[src/rtl/brightness_pkg.sv]
// Shared brightness types and helpers: fade FSM state encoding and the
// saturating step used to walk a mask toward its target.
package brightness_pkg;

  typedef enum logic [1:0] {
    BF_IDLE       = 2'd0,
    BF_WAIT_FRAME = 2'd1,
    BF_STEP       = 2'd2,
    BF_DONE       = 2'd3
  } bfade_state_t;

  // Operands are zero-extended to 32 bits and compared in 33 bits, so the
  // result never wraps and never passes tgt: when the remaining distance is
  // at most step, tgt itself is returned.
  function automatic logic [31:0] step_toward(input logic [31:0] cur,
                                              input logic [31:0] tgt,
                                              input logic [31:0] step);
    logic [32:0] diff;
    logic [31:0] res;
    res = cur;
    if (tgt > cur) begin
      diff = {1'b0, tgt} - {1'b0, cur};
      res  = (diff <= {1'b0, step}) ? tgt : (cur + step);
    end else if (tgt < cur) begin
      diff = {1'b0, cur} - {1'b0, tgt};
      res  = (diff <= {1'b0, step}) ? tgt : (cur - step);
    end
    return res;
  endfunction

endpackage

[src/rtl/frame_tick_divider.sv]
// Counts frame_sync pulses and emits tick on every FADE_FRAMES-th one.
// clear restarts the count; a tick also restarts it.
module frame_tick_divider #(
  parameter int FADE_FRAMES = 4
) (
  input  logic clk,
  input  logic reset,
  input  logic frame_sync,
  input  logic clear,
  output logic tick
);

  localparam int CNT_W = (FADE_FRAMES > 1) ? $clog2(FADE_FRAMES) : 1;
  localparam logic [CNT_W-1:0] LAST = CNT_W'(FADE_FRAMES - 1);

  logic [CNT_W-1:0] cnt_q;
  logic [CNT_W-1:0] cnt_d;

  // tick does not depend on clear, so a request landing on the qualifying
  // frame_sync still lets that step happen.
  assign tick = frame_sync && (cnt_q == LAST);

  // Next count: restart on clear or tick, advance on each frame_sync.
  always_comb begin
    cnt_d = cnt_q;
    if (clear || tick) begin
      cnt_d = '0;
    end else if (frame_sync) begin
      cnt_d = cnt_q + 1'b1;
    end
  end

  // Counter register.
  always_ff @(posedge clk) begin
    if (reset) begin
      cnt_q <= '0;
    end else begin
      cnt_q <= cnt_d;
    end
  end

endmodule

[src/rtl/brightness_fade_ctrl.sv]
// Brightness mask sequencer: latches a requested target and moves the
// applied mask toward it only on frame boundaries, either in one jump or
// in STEP_SIZE increments every FADE_FRAMES frames.
module brightness_fade_ctrl
  import brightness_pkg::*;
#(
  parameter int BRIGHTNESS_LEVELS = 6,
  parameter int FADE_FRAMES       = 4,
  parameter int STEP_SIZE         = 1,
  parameter logic [BRIGHTNESS_LEVELS-1:0] RESET_BRIGHTNESS = '1
) (
  input  logic                         clk,
  input  logic                         reset,
  input  logic                         req_en,
  input  logic [BRIGHTNESS_LEVELS-1:0] req_value,
  input  logic                         fade_enable,
  input  logic                         frame_sync,
  output logic [BRIGHTNESS_LEVELS-1:0] brightness_mask,
  output logic                         busy,
  output logic                         done
);

  localparam int BL = BRIGHTNESS_LEVELS;

  bfade_state_t state_q, state_d;
  logic [BL-1:0] mask_q, mask_d;
  logic [BL-1:0] target_q, target_d;
  logic          req_seen_q, req_seen_d;
  logic          done_q, done_d;

  logic          tick;
  logic          div_clear;
  logic          qual_sync;
  logic [BL-1:0] step_val;
  logic          req_hits_mask;

  // The frame counter only runs while waiting for a step; any request
  // restarts it so the fade cadence is measured from the new target.
  assign div_clear = req_en || (state_q != BF_WAIT_FRAME);

  frame_tick_divider #(
    .FADE_FRAMES(FADE_FRAMES)
  ) u_div (
    .clk       (clk),
    .reset     (reset),
    .frame_sync(frame_sync),
    .clear     (div_clear),
    .tick      (tick)
  );

  // A jump waits for any frame boundary; a fade waits for the divider.
  assign qual_sync = frame_sync && (!fade_enable || tick);
  assign step_val  = BL'(step_toward(32'(mask_q), 32'(target_q), 32'(STEP_SIZE)));

  // A fresh request is compared directly so an equal retarget ends the fade
  // right away instead of waiting for target_q to update.
  assign req_hits_mask = req_en ? (req_value == mask_q) : (target_q == mask_q);

  // Next-state, next-mask and target capture.
  always_comb begin
    state_d    = state_q;
    mask_d     = mask_q;
    target_d   = req_en ? req_value : target_q;
    req_seen_d = req_en;
    case (state_q)
      BF_IDLE: begin
        if (target_q != mask_q) begin
          state_d = BF_WAIT_FRAME;
        end else if (req_seen_q) begin
          state_d = BF_DONE;
        end
      end
      BF_WAIT_FRAME: begin
        // target_q still holds the old target when a request coincides with
        // the qualifying frame_sync, so that step heads for the old value.
        if (qual_sync) begin
          state_d = BF_STEP;
          mask_d  = fade_enable ? step_val : target_q;
        end else if (req_hits_mask) begin
          state_d = BF_DONE;
        end
      end
      BF_STEP: begin
        state_d = (mask_q != target_q) ? BF_WAIT_FRAME : BF_DONE;
      end
      BF_DONE: begin
        state_d = BF_IDLE;
      end
      default: begin
        state_d = BF_IDLE;
      end
    endcase
    done_d = (state_d == BF_DONE);
  end

  // State, mask, target and done registers.
  always_ff @(posedge clk) begin
    if (reset) begin
      state_q    <= BF_IDLE;
      mask_q     <= RESET_BRIGHTNESS;
      target_q   <= RESET_BRIGHTNESS;
      req_seen_q <= 1'b0;
      done_q     <= 1'b0;
    end else begin
      state_q    <= state_d;
      mask_q     <= mask_d;
      target_q   <= target_d;
      req_seen_q <= req_seen_d;
      done_q     <= done_d;
    end
  end

  assign brightness_mask = mask_q;
  assign busy            = (state_q != BF_IDLE) && (state_q != BF_DONE);
  assign done            = done_q;

endmodule
[config.mk]
export PLATFORM = asap7
export DESIGN_NAME = brightness_fade_ctrl
export DESIGN_NICKNAME = d
export VERILOG_FILES = /design/src/rtl/brightness_pkg.sv /design/src/rtl/frame_tick_divider.sv /design/src/rtl/brightness_fade_ctrl.sv
export SDC_FILE = /design/constraint.sdc
export NUM_CORES = 1
export LEC_CHECK = 0
export BUFFER_PORTS_ARGS = -buffer_cell BUFx3_ASAP7_75t_R
export CORE_MARGIN = 1
export CORE_UTILIZATION = 55
export CORNER = BC
export CTS_CLUSTER_SIZE = 10
export DETAILED_ROUTE_END_ITERATION = 10
export PLACE_DENSITY = 0.74
export SETUP_SLACK_MARGIN = 50.0
export SLEW_MARGIN = 20
export SYNTH_ARGS = -nofsm -noshare
export SYNTH_HDL_FRONTEND = slang
export SYNTH_SLANG_ARGS = --single-unit
export TNS_END_PERCENT = 20
[constraint.sdc]
# times in ps, capacitances in fF
create_clock -name clk -period 330 [get_ports clk]
set_clock_uncertainty 10 [all_clocks]
set_input_delay 49.5 -clock clk [delete_from_list [all_inputs] [get_ports clk]]
set_output_delay 49.5 -clock clk [all_outputs]
set_load 5 [all_outputs]
==> results of run 1 <==
[report_power, final]
| group | internal, uW | switching, uW |
|---|---|---|
| registers | 90.1 | 8.81 |
| logic | 102 | 97.8 |
| clock network | 16.2 | 26.9 |
| total | 208 | 134 |
[sequential cells by signal, indices dropped and copies added (netlist names)]
name             cells
req_seen_q           1
done                 1
u_div.cnt_q          2
brightness_mask      6
target_q             6
state_q              2
[worst max-delay path: stages (launching register included)]
cell,delay (ps)
DFFHQNx1,44
BUFx6f,16
INVx2,8
NAND2x1,12
FAx1,21
MAJx2,26
MAJx2,20
XOR2x2,26
AND3x1,24
AO221x1,24
OA211x2,19
AO21x1,13
[through the flow]
step           setup slack [ps]  instances  hold WS [ps]
2_1_floorplan             29.33        226         41.57
3_3_place_gp              42.96        292         42.23
3_5_place_dp              38.82        292         43.30
4_1_cts                   51.34        299         17.67
5_1_grt                   49.80        304         16.61
6_report                  58.13        304         18.38
[cell usage after synthesis (all sizes together)]
| master | n |
|---|---|
| AO21 | 30 |
| NAND2 | 25 |
| INV | 21 |
| DFFHQN | 18 |
| XNOR2 | 18 |
| BUF | 13 |
| OR2 | 13 |
| NOR2 | 11 |
| AND2 | 8 |
| OA211 | 8 |
| XOR2 | 7 |
| AND3 | 6 |
| AO221 | 6 |
| OR3 | 6 |
| OA21 | 5 |
| NAND3 | 4 |
| OR4 | 4 |
| MAJ | 3 |
| OAI21 | 3 |
| AND5 | 2 |
| AO211 | 2 |
| AOI211 | 2 |
| AOI21 | 2 |
| AOI22 | 2 |
| FA | 2 |
| AND4 | 1 |
| AO222 | 1 |
| AO31 | 1 |
| AO32 | 1 |
| AOI221 | 1 |
[per-layer routing]
metal	track usage	wire length [microns]	vias to the layer above
M7	0	0	-
M6	0	0	0
M5	0.01091	10	0
M4	0.02083	48	12
M3	0.1637	258	113
M2	0.2115	219	1081
M1	-	-	828
[final cells by class]
class                           instances  area, sq um
Multi-Input combinational cell        174        19.67
Fill cell                             275        15.91
Sequential cell                        18        5.278
Timing Repair Buffer                   37        3.295
Tap cell                               50        1.458
Inverter                               21        1.123
Clock buffer                            4       0.2916
[cells by family after synthesis]
logic type / after synthesis / share of synthesized area
AOI/OAI and AO/OA: 64 / 0.2726
xor gates and xnor gates: 25 / 0.1482
adders and majority gates: 5 / 0.02963
buffers and inverters: 34 / 0.08136
DFF: 18 / 0.1940
and+or+nand+nor: 80 / 0.2742
[worst min-delay path by stage]
stage | start | end | slack [ps] | cells after the start
5_1_grt | req_en | req_seen_q$_SDFF_PP0_ | 17 | 2
3_5_place_dp | u_div.cnt_q[1]$_SDFFE_PP0P_ | u_div.cnt_q[1]$_SDFFE_PP0P_ | 43 | 2
6_report | req_en | req_seen_q$_SDFF_PP0_ | 18 | 2
3_3_place_gp | u_div.cnt_q[1]$_SDFFE_PP0P_ | u_div.cnt_q[1]$_SDFFE_PP0P_ | 42 | 2
4_1_cts | req_en | req_seen_q$_SDFF_PP0_ | 18 | 2
2_1_floorplan | u_div.cnt_q[1]$_SDFFE_PP0P_ | u_div.cnt_q[1]$_SDFFE_PP0P_ | 42 | 2
[repair_timing]
| action | 4_1_cts | 5_1_grt |
|---|---|---|
| setup endpoints to repair | 5 | 6 |
| pin swaps | 2 | 2 |
| setup buffers | 3 | 5 |
| gates resized for setup | 1 | 3 |
| hold endpoints to repair | 0 | 0 |
==> results.ini, run 1 <==
[run]
max_cap_violations = 0

[timing]
max_slew_margin = 0.8038
hold_violations = 0
finalCriticalPeriod_ps = 271.9
fmax_ghz = 3.678
report.final.slew_viol_count = 0
grt_setup_unrepaired = yes
setup_violations = 0
tightest_slew_ps = 62.80
period_share = 0.8238
fin_setup_tns_ps = 0

[critical_path]
r2r-end = brightness_mask[3]$_SDFFE_PP1P_
worstPathArrival_ps = 289
end_kind = flop
crit_required_ps = 347
endpoint = brightness_mask[3]$_SDFFE_PP1P_
r2r.worst_path.cells = 11
crit_start = brightness_mask[0]$_SDFFE_PP1P_
regToRegSetupSlack_ps = 58
path_class = flop to flop
reg2reg_from = brightness_mask[0]$_SDFFE_PP1P_
cp_max_fo = 5
startpoint_type = flop

[final_layout]
nets = 268
layout-drive-gt1-share = 0.4685
antennaDiodeCount = 0
stdcell_area_sq_um = 31.11
fin_util = 0.6617
syn_to_final_growth_pct = 14.98
final_common_cell = BUFx3
final_cell_mix = 36 x BUFx3, 29 x AO21x1, 24 x NAND2x1

[floorplan]
rows = 25
dieWidth_microns = 9.014
io_pins = 19
dieArea_sq_um = 81.25
die_y_microns = 9.014
core_sq_um = 47.02
start_util = 0.5755

[placed_design]
gp_congestion = 0.5288
dpl.hpwl_microns = 423.8
numPortBuffers = 18
placed_area_sq_um = 29.99

[power_and_ir_drop]
vdd_ir_drop_max_v = 0.002222
p_per_area_nw_per_um2 = 10990
p_leak_uw = 0.02299
total_power_uw = 342.0

[clock_tree]
cts_buffers = 3
clk_latency_ps = 34
clkSinkCount = 18
cts_tree = done
htreeDepth = 1
cts_hold_buffers = 0
root_buffer = BUFx2
clkTransAtPathRegs_ps = 24
clockBufferDepth = 2

[detailed_routing]
routed_via_density = 6.691
antenna_left = 0
drt-total-wl_microns = 536
drt-initial-drc-count = 35
dr.pass1.iters = 2
drc = 0
wl_per_cell_microns = 1.763
routed-via-count = 2034

[synth]
ys_warn_count = 1
synth_area_sq_um = 27.06
synthCells = 226
synth_cell_types = 36
synth_area_leaders = DFFHQNx1 19%, XNOR2x2 11%, AO21x1 9.4%
yosysTopAreaCell = DFFHQNx1
ys_ff_latch = 18
synth_nets = 239
syn_avg_cell_area_sq_um = 0.1197
yosys.area.top_type_share = 0.1940
seq_area_frac_synth = 0.1940

[outcome]
status = complete, no violations

[hold_path]
hp-class = primary input to flop

[grt]
grt_pass1_wl_microns = 853
overflow = 0
grt_start_max_net_pins = 17
grt_usage = 0.08423
grt_pass1_vias = 1803

(Power assumes the default switching activity.)
==> run 2: changes to the inputs <==
Clock period 330 ps to 273 ps, I/O delays scaled along.
==> results.ini, run 2 (synthesized netlist as in run 1, its figures left out) <==
[critical_path]
regToRegSetupSlack_ps = 6
cp_max_fo = 4
reg2reg_from = brightness_mask[0]$_SDFFE_PP1P_
path_class = flop to flop
startpoint_type = flop
crit_start = brightness_mask[0]$_SDFFE_PP1P_
r2r.worst_path.cells = 11
worstPathArrival_ps = 284
crit_required_ps = 290
r2r-end = brightness_mask[4]$_SDFFE_PP1P_
end_kind = flop

[run]
max_cap_violations = 0

[power_and_ir_drop]
p_per_area_nw_per_um2 = 13210
p_leak_uw = 0.02483
vdd_ir_drop_max_v = 0.003099

[clock_tree]
clockBufferDepth = 2
root_buffer = BUFx2
clkTransAtPathRegs_ps = 26
clkSinkCount = 18
cts_buffers = 3
cts_hold_buffers = 0
cts_tree = done
htreeDepth = 1
clk_latency_ps = 34

[grt]
grt_usage = 0.08855
grt_pass1_wl_microns = 885
grt_pass1_vias = 1848
overflow = 0
grt_start_max_net_pins = 17

[detailed_routing]
drc = 0
routed_via_density = 6.808
routed-via-count = 2131
dr.pass1.iters = 3
wl_per_cell_microns = 1.821
drt-total-wl_microns = 570
drt-initial-drc-count = 31
antenna_left = 0

[placed_design]
dpl.hpwl_microns = 449.2
gp_congestion = 0.5239
placed_area_sq_um = 31.30
numPortBuffers = 18

[timing]
hold_violations = 0
grt_setup_unrepaired = yes
period_share = 0.9770
max_slew_margin = 0.8361
tightest_slew_ps = 52.43
hold_ws_ps = 9.443
finalCriticalPeriod_ps = 266.7
fmax_ghz = 3.749
report.final.slew_viol_count = 0
setup_violations = 0

[hold_path]
hp-class = primary input to flop
holdPathEnd = req_seen_q$_SDFF_PP0_
hp-start = req_en
holdPathStages = 2

[floorplan]
dieArea_sq_um = 81.25
die_y_microns = 9.014
start_util = 0.5755
rows = 25
core_sq_um = 47.02
io_pins = 19
dieWidth_microns = 9.014

[final_layout]
stdcell_area_sq_um = 32.63
layout-drive-gt1-share = 0.5133
syn_to_final_growth_pct = 20.58
nets = 277
final_common_cell = BUFx3
antennaDiodeCount = 0
final_cell_mix = 42 x BUFx3, 29 x AO21x1, 23 x NAND2x1

[outcome]
status = complete, no violations

run 2: area by class of cell:
cell class | count | area (sq um)
flip-flops and latches | 18 | 5.322
multi-input cells | 174 | 20.03
inverters | 21 | 1.152
clock buffers | 4 | 0.2916
repair buffers | 46 | 4.374
fillers | 263 | 14.39
well taps | 50 | 1.458
run 2: per-stage QoR:
step | TNS [ps] | std cells | setup slack [ps] | total power [uW] | utilization
2_1_floorplan | -90.51 | 226 | -27.67 | 324.4 | -
3_3_place_gp | -0.6783 | 305 | -0.6783 | 369.0 | 0.6657
3_5_place_dp | 0 | 305 | 0.03642 | 369.5 | 0.6657
4_1_cts | 0 | 311 | 9.639 | 425.8 | 0.6847
5_1_grt | -1.078 | 313 | -1.078 | 442.0 | 0.6940
6_report | 0 | 313 | 6.270 | 431.1 | 0.6940
run 2: where the power goes:
part	internal [uW]	total (uW)	switching [uW]
logic	135	260	126
registers	109	117	7.86
clock network	19.6	53.6	34.0
run 2: layer usage:
layer  wire length [microns]  track usage  vias up
M4                        48      0.02344       12
M7                         0            0        -
M1                         -            -      846
M6                         0            0        0
M3                       290       0.1886      126
M5                         9      0.01200        0
M2                       221       0.2013     1147
run 2: worst max path at each step:
stage / depth (start not counted) / to / slack [ps]
finish: 11 / brightness_mask[4]$_SDFFE_PP1P_ / 6
CTS: 11 / brightness_mask[4]$_SDFFE_PP1P_ / 10
global placement: 11 / brightness_mask[3]$_SDFFE_PP1P_ / -0.7
floorplan: 11 / brightness_mask[5]$_SDFFE_PP1P_ / -28
detailed placement: 11 / brightness_mask[3]$_SDFFE_PP1P_ / 0.04
global route: 12 / brightness_mask[2]$_SDFFE_PP1P_ / -1
run 2: repair_timing:
action,in CTS,in global routing
gates resized for setup,9,6
endpoints found under the hold margin,0,0
setup endpoints to repair,8,8
pin swaps,9,15
setup buffers,2,2
run 2: worst max-delay path, stage by stage (launching register included):
cell and delay [ps]:
DFFHQNx2 53, BUFx6f 19, INVx4 6, NAND2x2 6, FAx1 19, MAJx2 23
MAJx2 17, XOR2x2 27, AND4x2 31, OR3x1 15, OA211x2 19, AO21x1 13
